===== src/rtl/hp_video_source.sv =====
// rtl/hp_video_source.sv - synthetic raster video source with H/V timing, test patterns and frame counter
module hp_video_source #(
    parameter int   H_ACTIVE = 640,
    parameter int   H_FP     = 16,
    parameter int   H_SYNC   = 96,
    parameter int   H_BP     = 48,
    parameter int   V_ACTIVE = 480,
    parameter int   V_FP     = 10,
    parameter int   V_SYNC   = 2,
    parameter int   V_BP     = 33,
    parameter logic HS_POL   = 1'b0,
    parameter logic VS_POL   = 1'b0
) (
    input  logic       CLK,
    input  logic       RESET,
    input  logic       ENABLE,
    input  logic [1:0] PATTERN,
    input  logic [9:0] LEVEL,
    output logic       O_HS,
    output logic       O_VS,
    output logic [9:0] VIDEO,
    output logic       O_VISIBLE,
    output logic [7:0] FRAME
);

    localparam int H_TOTAL = H_ACTIVE + H_FP + H_SYNC + H_BP;
    localparam int V_TOTAL = V_ACTIVE + V_FP + V_SYNC + V_BP;
    localparam int HW = ($clog2(H_TOTAL + 1) > 10) ? $clog2(H_TOTAL + 1) : 10;
    localparam int VW = ($clog2(V_TOTAL + 1) > 10) ? $clog2(V_TOTAL + 1) : 10;

    localparam logic [HW-1:0] H_LAST     = HW'(H_TOTAL - 1);
    localparam logic [HW-1:0] H_ACT_END  = HW'(H_ACTIVE);
    localparam logic [HW-1:0] H_SYNC_BEG = HW'(H_ACTIVE + H_FP);
    localparam logic [HW-1:0] H_SYNC_END = HW'(H_ACTIVE + H_FP + H_SYNC);
    localparam logic [VW-1:0] V_LAST     = VW'(V_TOTAL - 1);
    localparam logic [VW-1:0] V_ACT_END  = VW'(V_ACTIVE);
    localparam logic [VW-1:0] V_SYNC_BEG = VW'(V_ACTIVE + V_FP);
    localparam logic [VW-1:0] V_SYNC_END = VW'(V_ACTIVE + V_FP + V_SYNC);

    logic [HW-1:0] h_q, h_d;
    logic [VW-1:0] v_q, v_d;
    logic [7:0]    frame_q, frame_d;
    logic [1:0]    pat_q, pat_d;
    logic          hs_q, hs_d;
    logic          vs_q, vs_d;
    logic          vis_q, vis_d;
    logic [9:0]    video_q, video_d;

    logic          h_end, v_end, active, hs_act, vs_act;
    logic [9:0]    pix;

    always_comb begin
        h_end   = (h_q == H_LAST);
        v_end   = (v_q == V_LAST);
        h_d     = h_q;
        v_d     = v_q;
        frame_d = frame_q;
        pat_d   = pat_q;
        if (ENABLE) begin
            h_d = h_end ? '0 : h_q + HW'(1);
            if (h_end) begin
                v_d = v_end ? '0 : v_q + VW'(1);
                // End of frame: wrap, count the frame and pick up the next pattern together
                if (v_end) begin
                    frame_d = frame_q + 8'd1;
                    pat_d   = PATTERN;
                end
            end
        end

        active = (h_q < H_ACT_END) && (v_q < V_ACT_END);
        hs_act = (h_q >= H_SYNC_BEG) && (h_q < H_SYNC_END);
        vs_act = (v_q >= V_SYNC_BEG) && (v_q < V_SYNC_END);

        case (pat_q)
            2'd0:    pix = LEVEL;
            2'd1:    pix = h_q[9:0];
            2'd2:    pix = (h_q[3] ^ v_q[3]) ? 10'h3FF : 10'h000;
            default: pix = (h_q[9:4] == frame_q[5:0]) ? 10'h3FF : 10'h000;
        endcase

        hs_d    = hs_act ? HS_POL : ~HS_POL;
        vs_d    = vs_act ? VS_POL : ~VS_POL;
        vis_d   = active;
        video_d = active ? pix : 10'h000;
    end

    always_ff @(posedge CLK or negedge RESET) begin
        if (!RESET) begin
            h_q     <= '0;
            v_q     <= '0;
            frame_q <= '0;
            pat_q   <= '0;
            hs_q    <= ~HS_POL;
            vs_q    <= ~VS_POL;
            vis_q   <= 1'b0;
            video_q <= '0;
        end else begin
            h_q     <= h_d;
            v_q     <= v_d;
            frame_q <= frame_d;
            pat_q   <= pat_d;
            hs_q    <= hs_d;
            vs_q    <= vs_d;
            vis_q   <= vis_d;
            video_q <= video_d;
        end
    end

    assign O_HS      = hs_q;
    assign O_VS      = vs_q;
    assign VIDEO     = video_q;
    assign O_VISIBLE = vis_q;
    assign FRAME     = frame_q;

endmodule


===== config.mk =====
export PLATFORM = ihp-sg13g2
export DESIGN_NAME = hp_video_source
export DESIGN_NICKNAME = d
export VERILOG_FILES = /design/src/rtl/hp_video_source.sv
export SDC_FILE = /design/constraint.sdc
export NUM_CORES = 1
export LEC_CHECK = 0
export BUFFER_PORTS_ARGS = -buffer_cell sg13g2_buf_2
export CELL_PAD_IN_SITES_DETAIL_PLACEMENT = 0
export CELL_PAD_IN_SITES_GLOBAL_PLACEMENT = 1
export CORE_ASPECT_RATIO = 1.25
export CORE_UTILIZATION = 49
export CTS_CLUSTER_DIAMETER = 100
export DETAILED_ROUTE_END_ITERATION = 7
export PLACE_DENSITY_LB_ADDON = 0.1
export SYNTH_ARGS = -nofsm -noshare
export SYNTH_HDL_FRONTEND = slang
export SYNTH_SLANG_ARGS = --single-unit

===== constraint.sdc =====
create_clock -name CLK -period 3.4 [get_ports CLK]
set_input_delay 0.17 -clock CLK [delete_from_list [all_inputs] [get_ports CLK]]
set_output_delay 0.17 -clock CLK [all_outputs]
set_load 0.01 [all_outputs]

### Yosys cells after proc, flatten, opt, wreduce, memory -nomap -nowiden

Index checks and enable logic that the tools add are counted.

| cells by class | value |
|---|---|
| muxes and demuxes | 8 |
| reductions and logical operators | 6 |
| $add $sub $neg | 3 |
| equal/unequal tests | 5 |
| bitwise gates (word level) | 1 |
| magnitude comparators | 6 |

Operators by type and width:

| cell | number |
|---|---|
| $mux 10 | 5 |
| $pmux 10 s3 | 1 |
| $add 10x1->10 const B | 2 |
| $eq 10x10->1 const B | 2 |
| $lt 10x10->1 const B | 2 |
| $lt 10x9->1 const B | 2 |
| $ge 10x10->1 const B | 1 |
| $ge 10x9->1 const B | 1 |
| $add 8x1->8 const B | 1 |
| $eq 6x6->1 | 1 |
| $logic_and 1x1->1 | 3 |
| $reduce_and 3->1 | 1 |
| $eq 2x1->1 const B | 1 |
| $eq 2x2->1 const B | 1 |
| $logic_not 2->1 | 1 |
| $mux 1 | 2 |
| $reduce_and 2->1 | 1 |
| $xor 1x1->1 | 1 |

| word-level totals | value |
|---|---|
| word-level logic and storage cells | 37 |
| bits in registers | 43 |

### Longest topological paths before layout

Gate-level depths: netlist (run 1).

| logic depth | value |
|---|---|
| word-level depth | 4 |
| mapped depth | 7 |
| gate-level depth less buffers | 5 |

### Worst setup path before layout (run 1)

Ideal clock, no wire load.

| timing | value |
|---|---|
| kind | flip-flop to flip-flop |
| start | register h_q[1] |
| end | register v_q[8] |
| path slack | 2.226 ns |
| arrival | 1.052 ns |
| cell stages (with the launch flop) | 7 |
| path buffers | 1 |
| data required time | 3.277 ns |
| library setup time | 0.123 ns |
| cell sequence | dfrbpq_1 -> nand4_1 -> or4_1 -> buf_4 -> nor2_2 -> nand4_1 -> xnor2_1 |

| between the ends | value |
|---|---|
| word-level cells in the longest chain between the ends | 2 |

RTL lines:

| element | RTL line | RTL |
|---|---|---|
| start: declaration | 40 | `logic [HW-1:0] h_q, h_d;` |
| start signal: assignment | 90 | `h_q <= '0;` |
| start signal: assignment | 99 | `h_q <= h_d;` |
| $eq 10x10->1 | 53 | `h_end = (h_q == H_LAST);` |
| $reduce_and 2->1 (no source line) | -- |  |
| end signal: assignment | 100 | `v_q <= v_d;` |
| end: declaration | 41 | `logic [VW-1:0] v_q, v_d;` |

Every way passes these cells.
A chain may end at the register's enable or synchronous reset.

### Worst setup path in the final report (run 1)

| timing | value |
|---|---|
| start | register h_q[0] |
| end | register v_q[8] |

Same word-level chain as after synthesis.

==> flow_summary.yaml, run 1 <==
yosys:
  synth-warning-count: 1
  yosysUniqueCellTypes: 26
  avgSynthCellArea_um2: 18.90
  synth.most_common_cell: "dfrbpq_1"
  synth_top_area_share_pct: 58.05
  yosysTopAreaCell: "dfrbpq_1"
  ys_seq_area_share_pct: 58.05
  postSynthCellCount: 192
  synthFlopType: "dfrbpq_1"
  synth.area.top_cells: "dfrbpq_1 (58%), xnor2_1 (8.0%), o21ai_1 (4.8%)"
  syn_nets: 207
  synth_commonest_cells: "dfrbpq_1 (43), xnor2_1 (20), nand2_1 (19), o21ai_1 (19), a21oi_1 (13)"
  synth_seq_cells: 43
  synth_area_um2: 3629
floorplanning:
  fp.dieW_um: 112.0
  taps: 0
  start_util_pct: 50.31
  fp.dieH_um: 131.2
  rows: 25
  pin_count: 36
  core_area_um2: 7212
  fp.dieArea_um2: 14690
outcome:
  outcome: "finished, final reports clean"
routing:
  drc: 0
  routed_via_density: 5.967
  routedWlPerCell_um: 24.52
  drt_wl_total_mm: 6.033
  drt_iter0_drc: 74
  ant_nets: 0
  num_vias: 1468
  firstDrtPassIters: 4
critical_path:
  cp_num_buf_inv: 1
  path_cells: "nand4_1, or4_1, buf_1, nor2_2, nand4_1, xnor2_1"
  cp_top_family: "simple AND/OR/NAND/NOR gates"
  cp.required_ns: 3.51
  arrival_ns: 1.60
  critPathMaxStageDelay_ns: 0.31
  criticalPathCategory: "reg -> reg"
  critPathCaptureType: "flip-flop"
  crit_top_cell: "nand4_1"
  path_max_fanout: 6
  start_kind: "flip-flop"
  crit_slowest_cell: "or4_1"
power_and_ir_drop:
  p_comb_share_pct: 7.7
  power-per-cell-area_nw_per_um2: 259.8
  p_sw_share_pct: 17.16
  p_int_uw: 888.2
  seqPwrFrac_pct: 72.4
  peakVddDrop_uv: 954.9
  p_switching_uw: 184.1
  cellLeakagePower_nw: 210.1
  power.share.clock_pct: 19.9
final_layout:
  nets: 258
  stdcell_count: 246
  syn2layout_area_growth_pct: 13.75
  diodes: 0
  nFillCells: 392
  drive_gt1_share_pct: 18.29
sta:
  finalSetupTns_ns: 0
  max_clock_freq_ghz: 0.6719
  final_hold_viol_count: 0
  drv_slew: 0
  finalCritPeriodShare_pct: 43.78
  worst_pin_slew_ns: 0.3079
  maxSlewHeadroom_pct: 87.72
  timing.final.ws_setup_ns: 1.912
  drv_fanout: 0
  fin_crit_ns: 1.488
  rsz0062_at_grt: "false"
  finalClockSkew_ns: 0.006121
  finalSetupViolCount: 0
global_route:
  grt_pass1_vias: 1491
  antenna_found_initial: 0
  grt_pass1_wl_mm: 9.583
  grt_use_total_pct: 6.027
  grt_max_degree: 9
  overflow: 0
placed_design:
  place_ws_ns: 1.906
  portBuffers: 35
  numPlacedInstances: 232
  dp_hpwl_mm: 4.751
  place_congestion: 0.4705
clocking:
  htreeDepth: 3
  path_clk_slew_ns: 0.05
  cts_setup_buffers: 0
  clock_sinks: 43
  clock_latency_ns: 0.23
  clock_path_buffers: 2
  numCtsBuffers: 9
  cts_tree: "built"
  root_buffer: "buf_4"
  cts_resized: 0
  cts-hold-fix-buffers: 0
run:
  drv_cap: 0
hold_path:
  hold_class: "in -> reg"
power groups by stage:
stage / clock, mW / sequential, mW / combinational [mW]
global route: 0.241 / 0.780 / 0.0933
global placement: 0 / 0.781 / 0.0814
finish: 0.213 / 0.777 / 0.0830
detailed placement: 0 / 0.785 / 0.0836
floorplan: 0 / 0.771 / 0.0657
CTS: 0.219 / 0.776 / 0.0840
per-layer routing:
| layer | share of wire (%) | track usage, % | routed length (µm) |
|---|---|---|---|
| Metal2 | 57 | 16.64 | 3440 |
| Metal4 | 0.96 | 0 | 58 |
| Metal3 | 42 | 8.397 | 2533 |
| Metal5 | 0 | 0 | 0 |
cell families after synthesis:
family	Yosys count	share of synthesized area, %
compound gates	34	8.649
xor+xnor	28	11.20
buf+inv	12	2.500
flops	43	58.05
mux	2	1.000
simple gates	73	18.60
stage by stage:
stage	instance area, µm²	util, %	total power [mW]	hold WS [ns]
CTS	4128	57.23	1.079	0.09314
global placement	3970	55.04	0.8625	0.2724
finish	4128	57.23	1.072	0.1018
global route	4128	57.23	1.115	0.09064
detailed placement	3970	55.04	0.8687	0.2786
floorplan	3629	-	0.8371	0.2432
sequential cells by signal, summed over array words and instances (netlist names):
signal and count:
VIDEO 10, pat_q 2, v_q 10, O_HS 1, O_VISIBLE 1, h_q 10
FRAME 8, O_VS 1
final cells by class:
type                            instances  area (µm²)  share of cell area [%]
Clock inverter                          5       27.22                  0.6593
Multi-Input combinational cell        137        1432                   34.68
Timing Repair Buffer                   47       404.6                   9.802
Inverter                                5       27.22                  0.6593
Clock buffer                            9       130.6                   3.165
Sequential cell                        43        2107                   51.03
final timing paths:
kind / to / cells after the start / slack [ns] / from
max in group asynchronous: h_q[2] / 3 / 2.73 / RESET
setup / recovery: v_q[8] / 6 / 1.91 / h_q[0]
hold / removal: h_q[0] / 2 / 0.10 / ENABLE
setup reg to reg: v_q[8] / 6 / 1.91 / h_q[0]
min in group asynchronous: FRAME[6] / 1 / 0.14 / RESET
hold reg to reg: FRAME[7] / 1 / 0.29 / FRAME[7]
placed cells by master, fill, tap and decap left out:
cell type and count:
nand3b_1 1, nor2_1 5, buf_1 12, inv_1 10, or2_1 2, buf_4 9
nor2_2 1, nor4_1 4, or4_1 2, o21ai_1 19, and2_1 4, a22oi_1 1
buf_2 35, nor3_1 4, nand3_1 9, xor2_1 8, xnor2_1 20, nand4_1 5
a21o_1 1, dfrbpq_1 43, nand2_1 19, a21oi_1 13, and4_1 3, nand2b_1 12
mux2_1 2, and3_1 2
No activity file was read; power rests on OpenSTA's default activity.
==> run 2, diff against run 1 <==
ABC_AREA = 1   (was default)
CORE_UTILIZATION = 40   (was 49)
clock period = 1.2 ns   (was 3.4 ns; I/O delays follow)
==> run 2 against run 1 <==
  * Utilization shrank 7.7 points
  * Setup slack lost 1.8 ns
  * Die area up 18%
  * Critical path depth increased by 3
  * Global-route usage decreased by 0.17 points
  * Highest routed layer unchanged
==> flow_summary.yaml, run 2 <==
placed_design:
  numPlacedInstances: 289
  place_congestion: 0.4840
  dp_hpwl_mm: 5.204
  portBuffers: 35
yosys:
  synth_commonest_cells: "dfrbpq_1 (43), nand2_1 (28), nor2_1 (24), inv_1 (21), a21oi_1 (18)"
  synth-warning-count: 1
  synth.area.top_cells: "dfrbpq_1 (56%), nand2_1 (5.4%), nor2_1 (4.7%)"
  synth.most_common_cell: "dfrbpq_1"
  ys_seq_area_share_pct: 56.36
  postSynthCellCount: 223
  yosys.area_share.simple_pct: 23.25
  synthXorXnorAreaFrac_pct: 6.214
  muxShareOfSynthArea_pct: 0
  avgSynthCellArea_um2: 16.76
  synth_compound_area_share_pct: 9.457
  synth_top_area_share_pct: 56.36
  synthFlopType: "dfrbpq_1"
  yosysTopAreaCell: "dfrbpq_1"
  synth_seq_cells: 43
  synth_area_um2: 3738
  synth_comb_area_leader: "simple AND/OR/NAND/NOR gates"
  syn_nets: 238
  yosysUniqueCellTypes: 22
critical_path:
  critPathCaptureType: "flip-flop"
  criticalPathCategory: "reg -> reg"
  cp.required_ns: 1.32
  path_max_fanout: 8
  r2r_cells: 9
  r2r_end: "FRAME[2]"
  reg2reg_from: "h_q[8]"
  crit_end: "FRAME[2]"
  reg2reg_slack_ns: 0.10
  start_kind: "flip-flop"
  crit_start: "h_q[8]"
  arrival_ns: 1.21
sta:
  finalClockSkew_ns: 0.007677
  worst_pin_slew_ns: 0.2214
  final_hold_viol_count: 0
  maxSlewHeadroom_pct: 91.17
  drv_fanout: 0
  max_clock_freq_ghz: 0.9128
  drv_slew: 0
  fin_crit_ns: 1.096
  finalCritPeriodShare_pct: 91.29
  finalSetupViolCount: 0
routing:
  drt_iter0_drc: 105
  firstDrtPassIters: 4
  routed_via_density: 5.425
  drc: 0
  routedWlPerCell_um: 21.82
  drt_wl_total_mm: 6.676
  top_layer: "Metal4"
  wl_metal4_um: 43
  wl_metal2_mm: 3.633
  num_vias: 1660
  routed-wl-metal3_mm: 2.999
  ant_nets: 0
floorplanning:
  pin_count: 36
  core_area_um2: 9094
  rows: 28
  fp.dieArea_um2: 17380
  start_util_pct: 41.10
  fp.dieW_um: 121.5
  fp.dieH_um: 143.1
  taps: 0
power_and_ir_drop:
  power-per-cell-area_nw_per_um2: 693.0
  p_sw_share_pct: 19.35
  cellLeakagePower_nw: 305.8
  peakVddDrop_uv: 6227
  seqPwrFrac_pct: 67.1
  p_int_mw: 2.518
  power.share.clock_pct: 19.9
  p_switching_uw: 604.2
  p_comb_share_pct: 13.0
global_route:
  overflow: 0
  antenna_found_initial: 0
  grt_pass1_vias: 1795
  grt_pass1_wl_mm: 11.18
  grt_use_total_pct: 5.862
  grt_max_degree: 9
final_layout:
  stdcell_count: 306
  drive_gt1_share_pct: 21.90
  final_cell_mix: "dfrbpq_1 (42), buf_2 (41), nand2_1 (28)"
  mostFrequentLayoutCell: "dfrbpq_1"
  syn2layout_area_growth_pct: 20.53
  fin_util_pct: 49.54
  diodes: 0
  nets: 318
hold_path:
  hold_class: "in -> async"
clocking:
  path_clk_slew_ns: 0.05
  root_buffer: "buf_4"
  numCtsBuffers: 9
  cts_tree: "built"
  clock_path_buffers: 2
  clock_latency_ns: 0.23
  htreeDepth: 3
  cts_setup_buffers: 0
  clock_sinks: 43
run:
  drv_cap: 0
outcome:
  outcome: "finished, final reports clean"
## run 2: cell count changes after synthesis, moves of 10 or more
cell,change
inv_1,+16
nor2_1,+19
nor2b_1,+12
o21ai_1,-10
## run 2: critical path, cell delays in order (launching register included)
cell and delay (ns):
dfrbpq_1 0.21, nand2_1 0.06, inv_1 0.06, nand3_1 0.10
nor2_2 0.09, inv_2 0.06, nor2_2 0.11, buf_8 0.11
nand2b_1 0.08, xnor2_1 0.10
## run 2: kinds of logic (layout without fill, tap and decap cells)
| group | after synthesis | in the layout |
|---|---|---|
| and+or+nand+nor | 102 | 102 |
| DFF | 43 | 43 |
| AOI/OAI and AO/OA | 37 | 37 |
| buffers and inverters | 25 | 108 |
| xor gates and xnor gates | 16 | 16 |
## run 2: power by group through the flow
stage / clock [mW] / sequential (mW) / combinational (mW)
after global routing: 0.706 / 2.10 / 0.466
after global placement: 0 / 2.12 / 0.394
after detailed placement: 0 / 2.12 / 0.394
after floorplan: 0 / 2.15 / 0.192
final: 0.621 / 2.10 / 0.406
after CTS: 0.647 / 2.09 / 0.403
## run 2: worst min-delay path by stage
stage,startpoint,to,slack [ns],cells past startpoint
2_1_floorplan,ENABLE,h_q[0],0.13,1
4_1_cts,LEVEL[1],VIDEO[1],0.06,3
3_5_place_dp,PATTERN[1],pat_q[1],0.23,3
3_3_place_gp,PATTERN[1],pat_q[1],0.24,3
6_report,RESET,h_q[4],0.07,1
5_1_grt,LEVEL[7],VIDEO[7],0.04,3
## run 2: per-layer routing
layer | track usage [%] | up-vias
Metal1 | - | 931
Metal3 | 9.490 | 14
Metal4 | 0 | 0
Metal2 | 14.50 | 715
Metal5 | 0 | -
## run 2: layout make-up
class                           instances  area (µm²)
Fill cell                             547        4589
Timing Repair Buffer                   71       640.5
Clock buffer                            9       130.6
Inverter                               23       128.8
Clock inverter                          5       27.22
Sequential cell                        43        2108
Multi-Input combinational cell        155        1470
## run 2: per-stage QoR
step / power (mW) / hold WS [ns] / cell area (µm²) / setup WS, ns / TNS (ns)
6_report: 3.122 / 0.06692 / 4505 / 0.1045 / 0
5_1_grt: 3.272 / 0.04427 / 4505 / -0.006834 / -0.006834
4_1_cts: 3.143 / 0.05552 / 4478 / 0.06930 / 0
3_5_place_dp: 2.514 / 0.2288 / 4271 / 0.07936 / 0
3_3_place_gp: 2.512 / 0.2354 / 4271 / 0.08551 / 0
2_1_floorplan: 2.340 / 0.1332 / 3738 / 0.1913 / 0
## run 2: what timing repair did
action,4_1_cts,5_1_grt
gates resized for setup,0,8
hold buffers,3,0
hold endpoints to repair,3,0
endpoints found under the setup margin,0,12
==> run 3, diff against run 2 <==
BUFFER_PORTS_ARGS = default   (was -buffer_cell sg13g2_buf_2)
CELL_PAD_IN_SITES_DETAIL_PLACEMENT = default   (was 0)
CELL_PAD_IN_SITES_GLOBAL_PLACEMENT = default   (was 1)
CORE_UTILIZATION = 55   (was 40)
DONT_BUFFER_PORTS = 1   (was default)
PLACE_DENSITY = 0.77   (was default)
PLACE_DENSITY_LB_ADDON = default   (was 0.1)
==> run 3 against run 2 <==
  * The run now ends with max-fanout violations unresolved
  * Non-clock buffer count is 36 lower
  * Fmax is 0.64% lower
  * Via count is 0.18% higher
  * Clock skew is 0.0013 ns lower
  * Register-to-register slack about the same
  * Count of clock-buffer cells in the layout stayed put
  * Utilization rose by 15 points
  * Sequential power increased by 2%
  * Clock power fell by 3%
  * Die area fell by 20%
==> flow_summary.yaml, run 3 (synthesis results as in run 2) <==
final_layout:
  drive_gt1_share_pct: 12.59
  diodes: 0
  final_cell_mix: "dfrbpq_1 (35), nand2_1 (28), inv_1 (26)"
  syn2layout_area_growth_pct: 14.81
  fin_area_um2: 4291
  nets: 282
  mostFrequentLayoutCell: "dfrbpq_1"
critical_path:
  start_kind: "flip-flop"
  r2r_cells: 8
  critPathCaptureType: "flip-flop"
  path_max_fanout: 6
  criticalPathCategory: "reg -> reg"
  arrival_ns: 1.21
  cp.required_ns: 1.30
sta:
  final_hold_viol_count: 0
  finalClockSkew_ns: 0.006407
  fin_crit_ns: 1.103
  drv_slew: 0
  max_clock_freq_ghz: 0.9069
  maxSlewHeadroom_pct: 90.91
  finalCritPeriodShare_pct: 91.89
  timing.hold.ws_ns: 0.01721
  finalSetupViolCount: 0
  worst_pin_slew_ns: 0.2278
  drv_fanout: 1
hold_path:
  hold_path_depth: 2
  hold_class: "in -> reg"
floorplanning:
  start_util_pct: 56.10
  fp.dieH_um: 127.2
  fp.dieW_um: 108.7
  taps: 0
  core_area_um2: 6662
  fp.dieArea_um2: 13830
  rows: 24
  pin_count: 36
power_and_ir_drop:
  peakVddDrop_uv: 3433
  cellLeakagePower_nw: 175.0
  power-per-cell-area_nw_per_um2: 726.0
routing:
  firstDrtPassIters: 4
  routedWlPerCell_um: 22.82
  routed_via_density: 6.159
  num_vias: 1663
  drt_iter0_drc: 83
  drt_wl_total_mm: 6.161
  ant_nets: 0
  drc: 0
outcome:
  failed_checks: "max-fanout violations"
  outcome: "complete, but fails checks"
placed_design:
  place_area_um2: 3832
  portBuffers: 0
  dp_hpwl_mm: 4.443
  place_congestion: 0.4970
global_route:
  use_metal3_pct: 8.945
  grt_util_metal2_pct: 18.77
  grt_use_total_pct: 6.543
  overflow: 0
  use_metal4_pct: 0
  busiest_layer: "Metal2"
  antenna_found_initial: 0
  grt_pass1_vias: 1541
  grt_pass1_wl_mm: 9.784
  grt_max_degree: 44
clocking:
  clock_path_buffers: 2
  root_buffer: "buf_4"
  htreeDepth: 3
  clock_sinks: 43
  cts_tree: "built"
  clock_latency_ns: 0.23
  path_clk_slew_ns: 0.05
  numCtsBuffers: 9
run:
  drv_cap: 0
==> run 3: changes by cell type in the layout (fill, tap and decap cells not counted), sizes merged <==
cell,before,now
buf,77,33
dlygate4sd3,3,11
==> run 3: what timing repair did <==
action,CTS,global route
resized for setup,0,10
hold endpoints to repair,56,43
hold buffers,11,1
setup buffers,0,5
setup endpoints to repair,0,15
==> run 3: final timing paths <==
path                       slack (ns)      from       end
setup / recovery                  0.1    h_q[1]    v_q[7]
hold / removal                   0.02  LEVEL[3]  VIDEO[3]
setup reg to reg                  0.1    h_q[1]    v_q[7]
hold reg to reg                  0.27    v_q[2]      O_VS
max in group asynchronous        1.12     RESET  VIDEO[3]
min in group asynchronous        0.05     RESET    v_q[8]
==> run 3: area by class of cell <==
| type | instances | area [µm²] |
|---|---|---|
| fill | 324 | 2371 |
| sequential | 43 | 2121 |
| multi-input combinational | 155 | 1459 |
| timing repair buffer | 35 | 424.6 |
| clock buffer | 9 | 130.6 |
| inverter | 23 | 128.8 |
| clock inverter | 5 | 27.22 |
==> run 3: worst max-delay path, cell delays in order, from the launching register on <==
cell	delay [ns]
dfrbpq_2	0.21
nand2_2	0.06
nor2_2	0.08
nand2_2	0.09
nor2_2	0.08
buf_4	0.12
nand2_2	0.08
nor3_2	0.14
xnor2_1	0.11
==> run 3: layer usage <==
metal   wire length, µm  up-vias
Metal3             2520       56
Metal4              312        0
Metal5                0        -
Metal1                -      858
Metal2             3328      749
==> run 3: metrics by stage <==
step / setup WS [ns] / TNS [ns] / instances / utilization [%] / total power, mW
2_1_floorplan: 0.1913 / 0 / 223 / - / 2.340
3_3_place_gp: 0.1385 / 0 / 239 / 57.52 / 2.436
3_5_place_dp: 0.09768 / 0 / 239 / 57.52 / 2.442
4_1_cts: 0.08721 / 0 / 264 / 62.58 / 3.061
5_1_grt: -0.001065 / -0.001065 / 270 / 64.41 / 3.246
6_report: 0.09736 / 0 / 270 / 64.41 / 3.115
==> run 3: where the power goes <==
part	internal [mW]	switching (mW)
sequential	2.06	0.0768
clock	0.288	0.315
combinational	0.176	0.197
total	2.53	0.589
